[src/rtl/spi_slave_if_pkg.sv]
// Shared types and constants for the SPI mode-0 slave front end.
package spi_slave_if_pkg;

    localparam int BYTE_W_DEF = 8;

    typedef enum logic [1:0] {
        S_WAIT_HI = 2'd0,
        S_IDLE    = 2'd1,
        S_ACTIVE  = 2'd2
    } spi_state_t;

    function automatic int cnt_width(input int byte_w);
        return (byte_w > 1) ? $clog2(byte_w) : 1;
    endfunction

    localparam int BIT_CNT_W = cnt_width(BYTE_W_DEF);

endpackage

[src/rtl/spi_slave_if_if.sv]
// SPI pin and controller-side bundle for spi_slave_if; frame_err exists only with SPI_FRAME_ERR_EN.
// Handshake: rx_stb and tsx_start are single-cycle pulses with no back-pressure; rx_data is valid
// from the rx_stb cycle until the next rx_stb, and tx_data is sampled continuously between bytes.
interface spi_slave_if_if import spi_slave_if_pkg::*; #(
    parameter int BYTE_W = BYTE_W_DEF
);
    localparam int CNT_W = cnt_width(BYTE_W);

    logic              spi_sck;
    logic              spi_mosi;
    logic              spi_cs_n;
    logic              spi_miso;
    logic [BYTE_W-1:0] tx_data;
    logic [BYTE_W-1:0] rx_data;
    logic              rx_stb;
    logic              tsx_start;
    spi_state_t        state;
    logic [CNT_W-1:0]  bit_cnt;
`ifdef SPI_FRAME_ERR_EN
    logic              frame_err;

    modport slave (
        input  spi_sck, spi_mosi, spi_cs_n, tx_data,
        output spi_miso, rx_data, rx_stb, tsx_start, state, bit_cnt, frame_err
    );
    modport master (
        output spi_sck, spi_mosi, spi_cs_n, tx_data,
        input  spi_miso, rx_data, rx_stb, tsx_start, state, bit_cnt, frame_err
    );
`else
    modport slave (
        input  spi_sck, spi_mosi, spi_cs_n, tx_data,
        output spi_miso, rx_data, rx_stb, tsx_start, state, bit_cnt
    );
    modport master (
        output spi_sck, spi_mosi, spi_cs_n, tx_data,
        input  spi_miso, rx_data, rx_stb, tsx_start, state, bit_cnt
    );
`endif

endinterface

[src/rtl/spi_slave_if_sync_ff.sv]
// Multi-stage synchroniser for one asynchronous input, with a selectable reset value.
module sync_ff #(
    parameter int   STAGES    = 2,
    parameter logic RESET_VAL = 1'b0
) (
    input  logic clk,
    input  logic rst,
    input  logic d,
    output logic q
);
    logic [STAGES-1:0] chain;

    always_ff @(posedge clk) begin
        if (rst) begin
            chain <= {STAGES{RESET_VAL}};
        end else begin
            chain <= {chain[STAGES-2:0], d};
        end
    end

    assign q = chain[STAGES-1];

endmodule

[src/rtl/spi_slave_if.sv]
// SPI mode-0 slave: synchronises pins, deserialises MOSI, serialises tx_data on MISO.
// Optional SPI_FRAME_ERR_EN adds a frame_err pulse when CS_N rises on a partial byte.
module spi_slave_if import spi_slave_if_pkg::*; #(
    parameter int SYNC_STAGES = 2,
    parameter int BYTE_W      = BYTE_W_DEF
) (
    input logic           clk,
    input logic           rst,
    spi_slave_if_if.slave bus
);
    localparam int                CNT_W    = cnt_width(BYTE_W);
    localparam int                SETTLE_W = $clog2(SYNC_STAGES + 1);
    localparam logic [CNT_W-1:0]  LAST_BIT = CNT_W'(BYTE_W - 1);
    localparam logic [SETTLE_W-1:0] SETTLED = SETTLE_W'(SYNC_STAGES);

    logic sck_s, mosi_s, cs_s;
    logic sck_d, cs_d;
    logic sck_rise, sck_fall, cs_fall, cs_rise;

    spi_state_t          state;
    logic [CNT_W-1:0]    bit_cnt;
    logic [SETTLE_W-1:0] settle_cnt;
    logic [BYTE_W-2:0]   rx_sh;
    logic [BYTE_W-1:0]   rx_next;
    logic [BYTE_W-1:0]   tx_sh;
    logic [BYTE_W-1:0]   rx_data_r;
    logic                byte_done;
    logic                rx_stb_r;
    logic                tsx_start_r;
    logic                frame_err_r;

    sync_ff #(.STAGES(SYNC_STAGES), .RESET_VAL(1'b0)) u_sync_sck  (.clk(clk), .rst(rst), .d(bus.spi_sck),  .q(sck_s));
    sync_ff #(.STAGES(SYNC_STAGES), .RESET_VAL(1'b0)) u_sync_mosi (.clk(clk), .rst(rst), .d(bus.spi_mosi), .q(mosi_s));
    sync_ff #(.STAGES(SYNC_STAGES), .RESET_VAL(1'b1)) u_sync_cs   (.clk(clk), .rst(rst), .d(bus.spi_cs_n), .q(cs_s));

    assign sck_rise = sck_s & ~sck_d;
    assign sck_fall = ~sck_s & sck_d;
    assign cs_fall  = ~cs_s & cs_d;
    assign cs_rise  = cs_s & ~cs_d;
    assign rx_next  = {rx_sh, mosi_s};

    always_ff @(posedge clk) begin
        if (rst) begin
            sck_d       <= 1'b0;
            cs_d        <= 1'b1;
            state       <= S_WAIT_HI;
            bit_cnt     <= '0;
            settle_cnt  <= '0;
            rx_sh       <= '0;
            tx_sh       <= '0;
            rx_data_r   <= '0;
            byte_done   <= 1'b0;
            rx_stb_r    <= 1'b0;
            tsx_start_r <= 1'b0;
            frame_err_r <= 1'b0;
        end else begin
            sck_d       <= sck_s;
            cs_d        <= cs_s;
            byte_done   <= 1'b0;
            rx_stb_r    <= byte_done;
            tsx_start_r <= 1'b0;
            frame_err_r <= 1'b0;

            // Between bytes MISO follows tx_data; the first SCK rise of a byte freezes it.
            if (bit_cnt == '0 && !sck_rise) begin
                tx_sh <= bus.tx_data;
            end else if (state == S_ACTIVE && sck_fall) begin
                tx_sh <= {tx_sh[BYTE_W-2:0], 1'b0};
            end

            case (state)
                // The CS synchroniser resets high, so wait for it to flush before trusting it.
                S_WAIT_HI: begin
                    bit_cnt <= '0;
                    if (settle_cnt != SETTLED) begin
                        settle_cnt <= settle_cnt + 1'b1;
                    end else if (cs_s) begin
                        state <= S_IDLE;
                    end
                end
                S_IDLE: begin
                    if (cs_fall) begin
                        tsx_start_r <= 1'b1;
                        bit_cnt     <= '0;
                        state       <= S_ACTIVE;
                    end
                end
                S_ACTIVE: begin
                    if (cs_rise) begin
                        frame_err_r <= (bit_cnt != '0);
                        bit_cnt     <= '0;
                        state       <= S_IDLE;
                    end else if (sck_rise) begin
                        rx_sh <= rx_next[BYTE_W-2:0];
                        if (bit_cnt == LAST_BIT) begin
                            bit_cnt   <= '0;
                            rx_data_r <= rx_next;
                            byte_done <= 1'b1;
                        end else begin
                            bit_cnt <= bit_cnt + 1'b1;
                        end
                    end
                end
                default: state <= S_WAIT_HI;
            endcase
        end
    end

    assign bus.spi_miso  = tx_sh[BYTE_W-1];
    assign bus.rx_data   = rx_data_r;
    assign bus.rx_stb    = rx_stb_r;
    assign bus.tsx_start = tsx_start_r;
    assign bus.state     = state;
    assign bus.bit_cnt   = bit_cnt;
`ifdef SPI_FRAME_ERR_EN
    assign bus.frame_err = frame_err_r;
`else
    logic unused_frame_err;
    assign unused_frame_err = frame_err_r;
`endif

endmodule
[src/flat_wrapper.sv]
// flat-port wrapper written by rule: the top's interface ports become plain ports
module spi_slave_if_flat import spi_slave_if_pkg::*;
#(
    parameter int SYNC_STAGES = 2,
    parameter int BYTE_W      = BYTE_W_DEF
)
  (clk, rst, bus_spi_sck, bus_spi_mosi, bus_spi_cs_n, bus_tx_data, bus_spi_miso, bus_rx_data, bus_rx_stb, bus_tsx_start, bus_state, bus_bit_cnt);
  spi_slave_if_if #(.BYTE_W(BYTE_W)) bus_i ();
  input logic clk;
  input logic rst;
  input wire logic [$bits(bus_i.spi_sck)-1:0] bus_spi_sck;
  input wire logic [$bits(bus_i.spi_mosi)-1:0] bus_spi_mosi;
  input wire logic [$bits(bus_i.spi_cs_n)-1:0] bus_spi_cs_n;
  input wire logic [$bits(bus_i.tx_data)-1:0] bus_tx_data;
  output wire logic [$bits(bus_i.spi_miso)-1:0] bus_spi_miso;
  output wire logic [$bits(bus_i.rx_data)-1:0] bus_rx_data;
  output wire logic [$bits(bus_i.rx_stb)-1:0] bus_rx_stb;
  output wire logic [$bits(bus_i.tsx_start)-1:0] bus_tsx_start;
  output wire logic [$bits(bus_i.state)-1:0] bus_state;
  output wire logic [$bits(bus_i.bit_cnt)-1:0] bus_bit_cnt;
  assign bus_i.spi_sck = bus_spi_sck;
  assign bus_i.spi_mosi = bus_spi_mosi;
  assign bus_i.spi_cs_n = bus_spi_cs_n;
  assign bus_i.tx_data = bus_tx_data;
  assign bus_spi_miso = bus_i.spi_miso;
  assign bus_rx_data = bus_i.rx_data;
  assign bus_rx_stb = bus_i.rx_stb;
  assign bus_tsx_start = bus_i.tsx_start;
  assign bus_state = bus_i.state;
  assign bus_bit_cnt = bus_i.bit_cnt;
  spi_slave_if #(.SYNC_STAGES(SYNC_STAGES), .BYTE_W(BYTE_W)) u_core (.clk(clk), .rst(rst), .bus(bus_i));
endmodule
[config.mk]
export PLATFORM = asap7
export DESIGN_NAME = spi_slave_if_flat
export DESIGN_NICKNAME = d
export VERILOG_FILES = /design/src/rtl/spi_slave_if_pkg.sv /design/src/rtl/spi_slave_if_if.sv /design/src/rtl/spi_slave_if_sync_ff.sv /design/src/rtl/spi_slave_if.sv /design/src/flat_wrapper.sv
export SDC_FILE = /design/constraint.sdc
export NUM_CORES = 1
export LEC_CHECK = 0
export ABC_AREA = 1
export BUFFER_PORTS_ARGS = -buffer_cell BUFx4_ASAP7_75t_R
export CAP_MARGIN = 5
export CELL_PAD_IN_SITES_DETAIL_PLACEMENT = 1
export CELL_PAD_IN_SITES_GLOBAL_PLACEMENT = 2
export CORE_ASPECT_RATIO = 1.75
export CORE_MARGIN = 1
export CORE_UTILIZATION = 41
export CORNER = BC
export DETAILED_ROUTE_END_ITERATION = 10
export PLACE_DENSITY = 0.84
export SYNTH_ARGS = -nofsm -noshare
export SYNTH_HDL_FRONTEND = slang
export SYNTH_SLANG_ARGS = --single-unit
export TNS_END_PERCENT = 100
[constraint.sdc]
# times in ps, capacitances in fF
create_clock -name clk -period 509 [get_ports clk]
set_input_delay 50.9 -clock clk [delete_from_list [all_inputs] [get_ports clk]]
set_output_delay 50.9 -clock clk [all_outputs]
set_load 2 [all_outputs]
==> results_dict.tcl, run 1 <==
set metrics [dict create \
    finalPower_w 0.000254 \
    rsz0062_at_grt "no" \
    vias 1827 \
    clock_sinks 41 \
    synth_seq_area_share_pct 37.8 \
    fin_tns_setup_ps 0 \
    synth_top_cell_area_share_pct 37.8 \
    ios 29 \
    critPathMaxStageDelay_ps 59 \
    finClkSkew_ps 2.28 \
    die_width_um 8.64 \
    port_buffers 28 \
    clk_latency_ps 42 \
    path_class "reg -> reg" \
    switching_power_w 0.0000734 \
    register_area_um2 12.0 \
    outcome "complete, no violations" \
    leakage_nw 20.4 \
    slew_violations 0 \
    pwr-share-clk_pct 28.5 \
    clockRootBuffer "BUFx4" \
    grt_overflow 0 \
    wl_um 495 \
    fmax_ghz 4.74 \
    final_area_um2 36.5 \
    critical_path.endpoint_type "flip-flop" \
    grt_max_degree 34 \
    syn_area_um2 31.7 \
    cts_max_level 2 \
    p_int_w 0.000181 \
    die_area_um2 118 \
    drtPass1Iterations 2 \
    grt_pass1_vias 1932 \
    worst_ep_required_time_ps 539 \
    coreArea_um2 74.7 \
    cp_slowest_cell "INVx1" \
    min_period_ps 211 \
    cts_tree "built" \
    pwr-share-comb_pct 17.5 \
    yosysWarnings 1 \
    hold_viol_final 0 \
    detail_route.vias_per_cell 5.30 \
    synth_area_leaders "DFFHQNx1, NOR2x1, AOI21x1, NAND3x1, OAI21x1" \
    nets 273 \
    synth_cell_type_count 24 \
    post_dp_cell_area_um2 35.7 \
    drt_iter0_drc 15 \
    drive_gt1_share_pct 22.2 \
    hold_class "in -> reg" \
    routedWlPerCell_um 1.43 \
    num_rows 42 \
    antenna_left 0 \
    clock_path_buffers 2 \
    grt_first_pass_wirelength_um 864 \
    synth_seq_cells 41 \
    grt_usage_pct 5.77 \
    numCtsBuffers 5 \
    ir_drop_v 0.00158 \
    switching_share_pct 28.9 \
    die_h_um 13.6 \
    cp_max_fo 11 \
    diodes 0 \
    powerDensity_nw_per_um2 6960 \
    synthCells 237 \
    path_clk_slew_ps 19 \
    cts_setup_buffers 0 \
    dp_hpwl_um 388 \
    place.gp.congestion 0.528 \
    relSlewSlack_pct 69.4 \
    cts_hold_buffers 0 \
    path_cells "NOR3x1, INVx1, OAI21x1, AOI21x1" \
    startpoint_type "flip-flop" \
    final_cell_mix "INVx1, DFFHQNx1, BUFx4" \
    multi_input_area_um2 16.4 \
    cp.arrival_ps 241 \
    synth_nets 250 \
    seq_power_share_pct 53.9 \
    max-cap-violations 0 \
    start_util_pct 42.4 \
    worst_pin_slew_ps 97.8 \
    cts-resized-gates 0 \
    yosysTopAreaCell "DFFHQNx1" \
    avgSynthCellArea_um2 0.134 \
    min_period_over_period_pct 41.4 \
    drc 0 \
    setup_viol 0 \
    nFillCells 511 \
    area_growth_pct 15.3 \
]
[synthesized netlist by cell type, drive strengths merged]
library cell  number
DFFHQN            41
OAI21             18
NAND3             16
AOI211             7
NOR3               9
AND2               3
BUF               12
NOR2              33
AO21               1
INV               45
NAND2             18
OA21               5
OR2                1
AOI21             22
XNOR2              1
AND3               2
AND4               3
[final cells by class]
cell class	instances	area share, %
Multi-Input combinational cell	139	45.0
Clock buffer	7	1.92
Tap cell	84	6.71
Inverter	45	5.63
Sequential cell	41	32.7
Timing Repair Buffer	28	7.83
Clock inverter	1	0.200
[cell families (layout without fill, tap and decap cells)]
kind of cell | Yosys count | count (layout) | synth area share (%)
AO/OA/AOI/OAI | 53 | 53 | 20.5
XOR/XNOR | 1 | 1 | 0.506
buffers and inverters | 57 | 81 | 10.4
flip-flops | 41 | 41 | 37.8
AND/OR/NAND/NOR | 85 | 85 | 30.8
[path summary, 6_finish.rpt]
path	from	end	slack (ps)	cells after the start
setup / recovery	u_core.bus.bit_cnt[0]$_SDFFE_PP0P_	u_core.bus.rx_data[3]$_SDFFE_PP0P_	298	4
hold / removal	bus_spi_mosi	u_core.u_sync_mosi.chain[0]$_SDFF_PP0_	24	2
setup reg to reg	u_core.bus.bit_cnt[0]$_SDFFE_PP0P_	u_core.bus.rx_data[3]$_SDFFE_PP0P_	298	4
hold reg to reg	u_core.u_sync_cs.chain[0]$_SDFF_PP1_	u_core.u_sync_cs.chain[1]$_SDFF_PP1_	32	1
[sequential cells by signal, indices dropped and copies added, names as in the netlist]
signal and count:
u_core.u_sync_sck.chain 2, u_core.cs_d 1, u_core.bus.state 2, u_core.bus.tsx_start 1, u_core.settle_cnt 2, u_core.bus.rx_data 8
u_core.byte_done 1, u_core.u_sync_cs.chain 2, u_core.rx_sh 7, u_core.u_sync_mosi.chain 2, u_core.bus.bit_cnt 3, u_core.bus.rx_stb 1
u_core.tx_sh 8, u_core.sck_d 1
[power groups by stage]
| stage | combinational, W | sequential, W | clock [W] |
|---|---|---|---|
| after floorplan | 0.0000417 | 0.000139 | 0 |
| after global placement | 0.0000447 | 0.000142 | 0 |
| after detailed placement | 0.0000449 | 0.000142 | 0 |
| after CTS | 0.0000451 | 0.000137 | 0.0000743 |
| after global routing | 0.0000475 | 0.000137 | 0.0000773 |
| final | 0.0000446 | 0.000137 | 0.0000724 |
[per-layer routing]
| metal | wire length, µm | global-route usage [%] | part of all wire (%) |
|---|---|---|---|
| M4 | 24 | 2.10 | 4.8 |
| M6 | 0 | 0 | 0 |
| M3 | 281 | 13.3 | 57 |
| M2 | 173 | 10.2 | 35 |
| M7 | 0 | 0 | 0 |
| M5 | 16 | 2.30 | 3.2 |
[per-stage QoR]
| stage | worst slack (ps) | utilization [%] | hold slack [ps] | std cells |
|---|---|---|---|---|
| finish | 298 | 48.9 | 23.9 | 345 |
| global route | 288 | 48.9 | 21.8 | 345 |
| CTS | 298 | 48.9 | 23.2 | 345 |
| detailed placement | 299 | 47.8 | 31.1 | 337 |
| global placement | 303 | 47.8 | 30.9 | 337 |
| floorplan | 341 | - | 30.4 | 237 |
[worst max-delay path: cells and delay by family, from the launching register on]
| kind | cells | cell delay (ps) |
|---|---|---|
| AO/OA/AOI/OAI | 2 | 24 |
| buffers and inverters | 1 | 59 |
| flip-flops | 1 | 59 |
| AND/OR/NAND/NOR | 1 | 53 |
No activity file was read; power rests on OpenSTA's default activity.
==> run 2: changes to the inputs <==
--- a/config.mk
+++ b/config.mk
@@ -12,10 +12,10 @@
 export CELL_PAD_IN_SITES_GLOBAL_PLACEMENT = 2
 export CORE_ASPECT_RATIO = 1.75
 export CORE_MARGIN = 1
-export CORE_UTILIZATION = 41
+export CORE_UTILIZATION = 39
 export CORNER = BC
 export DETAILED_ROUTE_END_ITERATION = 10
-export PLACE_DENSITY = 0.84
+export PLACE_DENSITY = 0.81
 export SYNTH_ARGS = -nofsm -noshare
 export SYNTH_HDL_FRONTEND = slang
 export SYNTH_SLANG_ARGS = --single-unit
==> constraint.sdc (replaced) <==
# times in ps, capacitances in fF
create_clock -name clk -period 210 [get_ports clk]
set_input_delay 21 -clock clk [delete_from_list [all_inputs] [get_ports clk]]
set_output_delay 21 -clock clk [all_outputs]
set_load 2 [all_outputs]
==> run 2 against run 1 <==
Setup slack worse by 270 ps. Clock-buffer cell count stayed put. Sequential power is 140% higher. Largest power group unchanged. Clock skew decreased by 0.56 ps. Cell count is 4.6% higher. Total power rose by 140%. Global-route usage is 0.10 points lower. Critical path type unchanged. First-iteration DRC count shrank 47%. Combinational power increased to 2.6 times the previous value. Hold slack worse by 17 ps. Highest routed layer unchanged.
==> results_dict.tcl, run 2 (same netlist as run 1, synthesis figures left out) <==
set metrics [dict create \
    post_dp_cell_area_um2 36.8 \
    hold_class "in -> reg" \
    worst_ep_required_time_ps 240 \
    cts-resized-gates 0 \
    coreArea_um2 78.4 \
    powerDensity_nw_per_um2 16200 \
    numCtsBuffers 5 \
    finClkSkew_ps 1.72 \
    path_class "reg -> reg" \
    die_area_um2 123 \
    clk_latency_ps 42 \
    wl_m4_um 24 \
    drive_gt1_share_pct 26.2 \
    die_width_um 8.81 \
    pre_cts_slack_ps 35.4 \
    antenna_left 0 \
    critical_path.endpoint_type "flip-flop" \
    path_clk_slew_ps 17 \
    drtPass1Iterations 2 \
    diodes 0 \
    cp_slowest_cell "DFFHQNx1" \
    critPathMaxStageDelay_ps 52 \
    dp.cells 349 \
    fmax_ghz 5.60 \
    grt_pass1_vias 2006 \
    cts_setup_buffers 0 \
    leakage_nw 22.0 \
    cts_tree "built" \
    vias 1855 \
    cp.arrival_ps 208 \
    wl_m3_um 295 \
    ios 29 \
    slew_violations 0 \
    area_growth_pct 19.5 \
    min_period_ps 179 \
    final_cell_mix "INVx1, DFFHQNx1, BUFx4" \
    routedWlPerCell_um 1.42 \
    worst_pin_slew_ps 95.7 \
    fin_tns_setup_ps 0 \
    wl_m2_um 174 \
    cts_max_level 2 \
    final_util_pct 48.3 \
    grt_usage_pct 5.67 \
    max-cap-violations 0 \
    place.gp.congestion 0.511 \
    drc 0 \
    cts_hold_buffers 5 \
    dp_hpwl_um 407 \
    start_util_pct 40.4 \
    die_h_um 13.9 \
    final_cell_count_no_fill 361 \
    relSlewSlack_pct 70.1 \
    outcome "complete, no violations" \
    rsz0062_at_grt "no" \
    final_area_um2 37.8 \
    setup_viol 0 \
    wl_um 511 \
    drt_iter0_drc 8 \
    nets 288 \
    startpoint_type "flip-flop" \
    detail_route.vias_per_cell 5.14 \
    fin_ws_ps 31.3 \
    ir_drop_v 0.00390 \
    grt_first_pass_wirelength_um 875 \
    grt_max_degree 32 \
    min_period_over_period_pct 85.1 \
    num_rows 43 \
    grt_overflow 0 \
    nFillCells 551 \
    port_buffers 28 \
    clock_path_buffers 2 \
    clock_sinks 41 \
    clockRootBuffer "BUFx4" \
    hold_viol_final 0 \
    cp_max_fo 6 \
    path_cells "INVx3, NOR2x1, AND3x1, BUFx6f, NAND3x1, AOI21x1" \
]
run 2: final timing paths:
check | end | cells past startpoint | startpoint | slack (ps)
setup reg to reg | u_core.bus.rx_data[4]$_SDFFE_PP0P_ | 6 | u_core.bus.state[0]$_SDFFE_PP0P_ | 31
hold reg to reg | u_core.u_sync_cs.chain[1]$_SDFF_PP1_ | 1 | u_core.u_sync_cs.chain[0]$_SDFF_PP1_ | 31
setup / recovery | u_core.bus.rx_data[4]$_SDFFE_PP0P_ | 6 | u_core.bus.state[0]$_SDFFE_PP0P_ | 31
hold / removal | u_core.u_sync_mosi.chain[0]$_SDFF_PP0_ | 3 | bus_spi_mosi | 7
run 2: report_power, final:
| part | internal [W] | leakage (nW) | switching [W] |
|---|---|---|---|
| sequential | 0.000316 | 6.60 | 0.0000132 |
| combinational | 0.0000501 | 14.8 | 0.0000681 |
| clock | 0.0000748 | 0.511 | 0.0000923 |
run 2: stage by stage:
stage                     total power (W)  hold slack, ps
final                            0.000615            6.54
after CTS                        0.000621            5.45
after floorplan                  0.000437            23.2
after global placement           0.000456            31.0
after detailed placement         0.000457            31.2
after global routing             0.000637            3.60
run 2: critical path, delay by kind of cell (launching register included):
kind / cells / cell delay (ps)
and+or+nand+nor: 3 / 66
buffers and inverters: 2 / 35
AOI/OAI and AO/OA: 1 / 9
DFF: 1 / 52
run 2: final cells by class:
| type | instances | area, µm² | area share, % |
|---|---|---|---|
| Inverter | 45 | 2.06 | 5.43 |
| Tap cell | 86 | 2.51 | 6.63 |
| Sequential cell | 41 | 12.0 | 31.6 |
| Clock buffer | 7 | 0.700 | 1.85 |
| Multi-Input combinational cell | 139 | 16.4 | 43.4 |
| Timing Repair Buffer | 43 | 4.21 | 11.1 |
run 2: metal layers:
metal / vias to the layer above / part of all wire (%) / global-route usage, %
M1: 821 / - / -
M2: 973 / 34 / 9.63
M3: 42 / 58 / 13.3
M4: 19 / 4.7 / 1.96
M5: 0 / 3.3 / 2.42
M6: 0 / 0 / 0
M7: - / 0 / 0
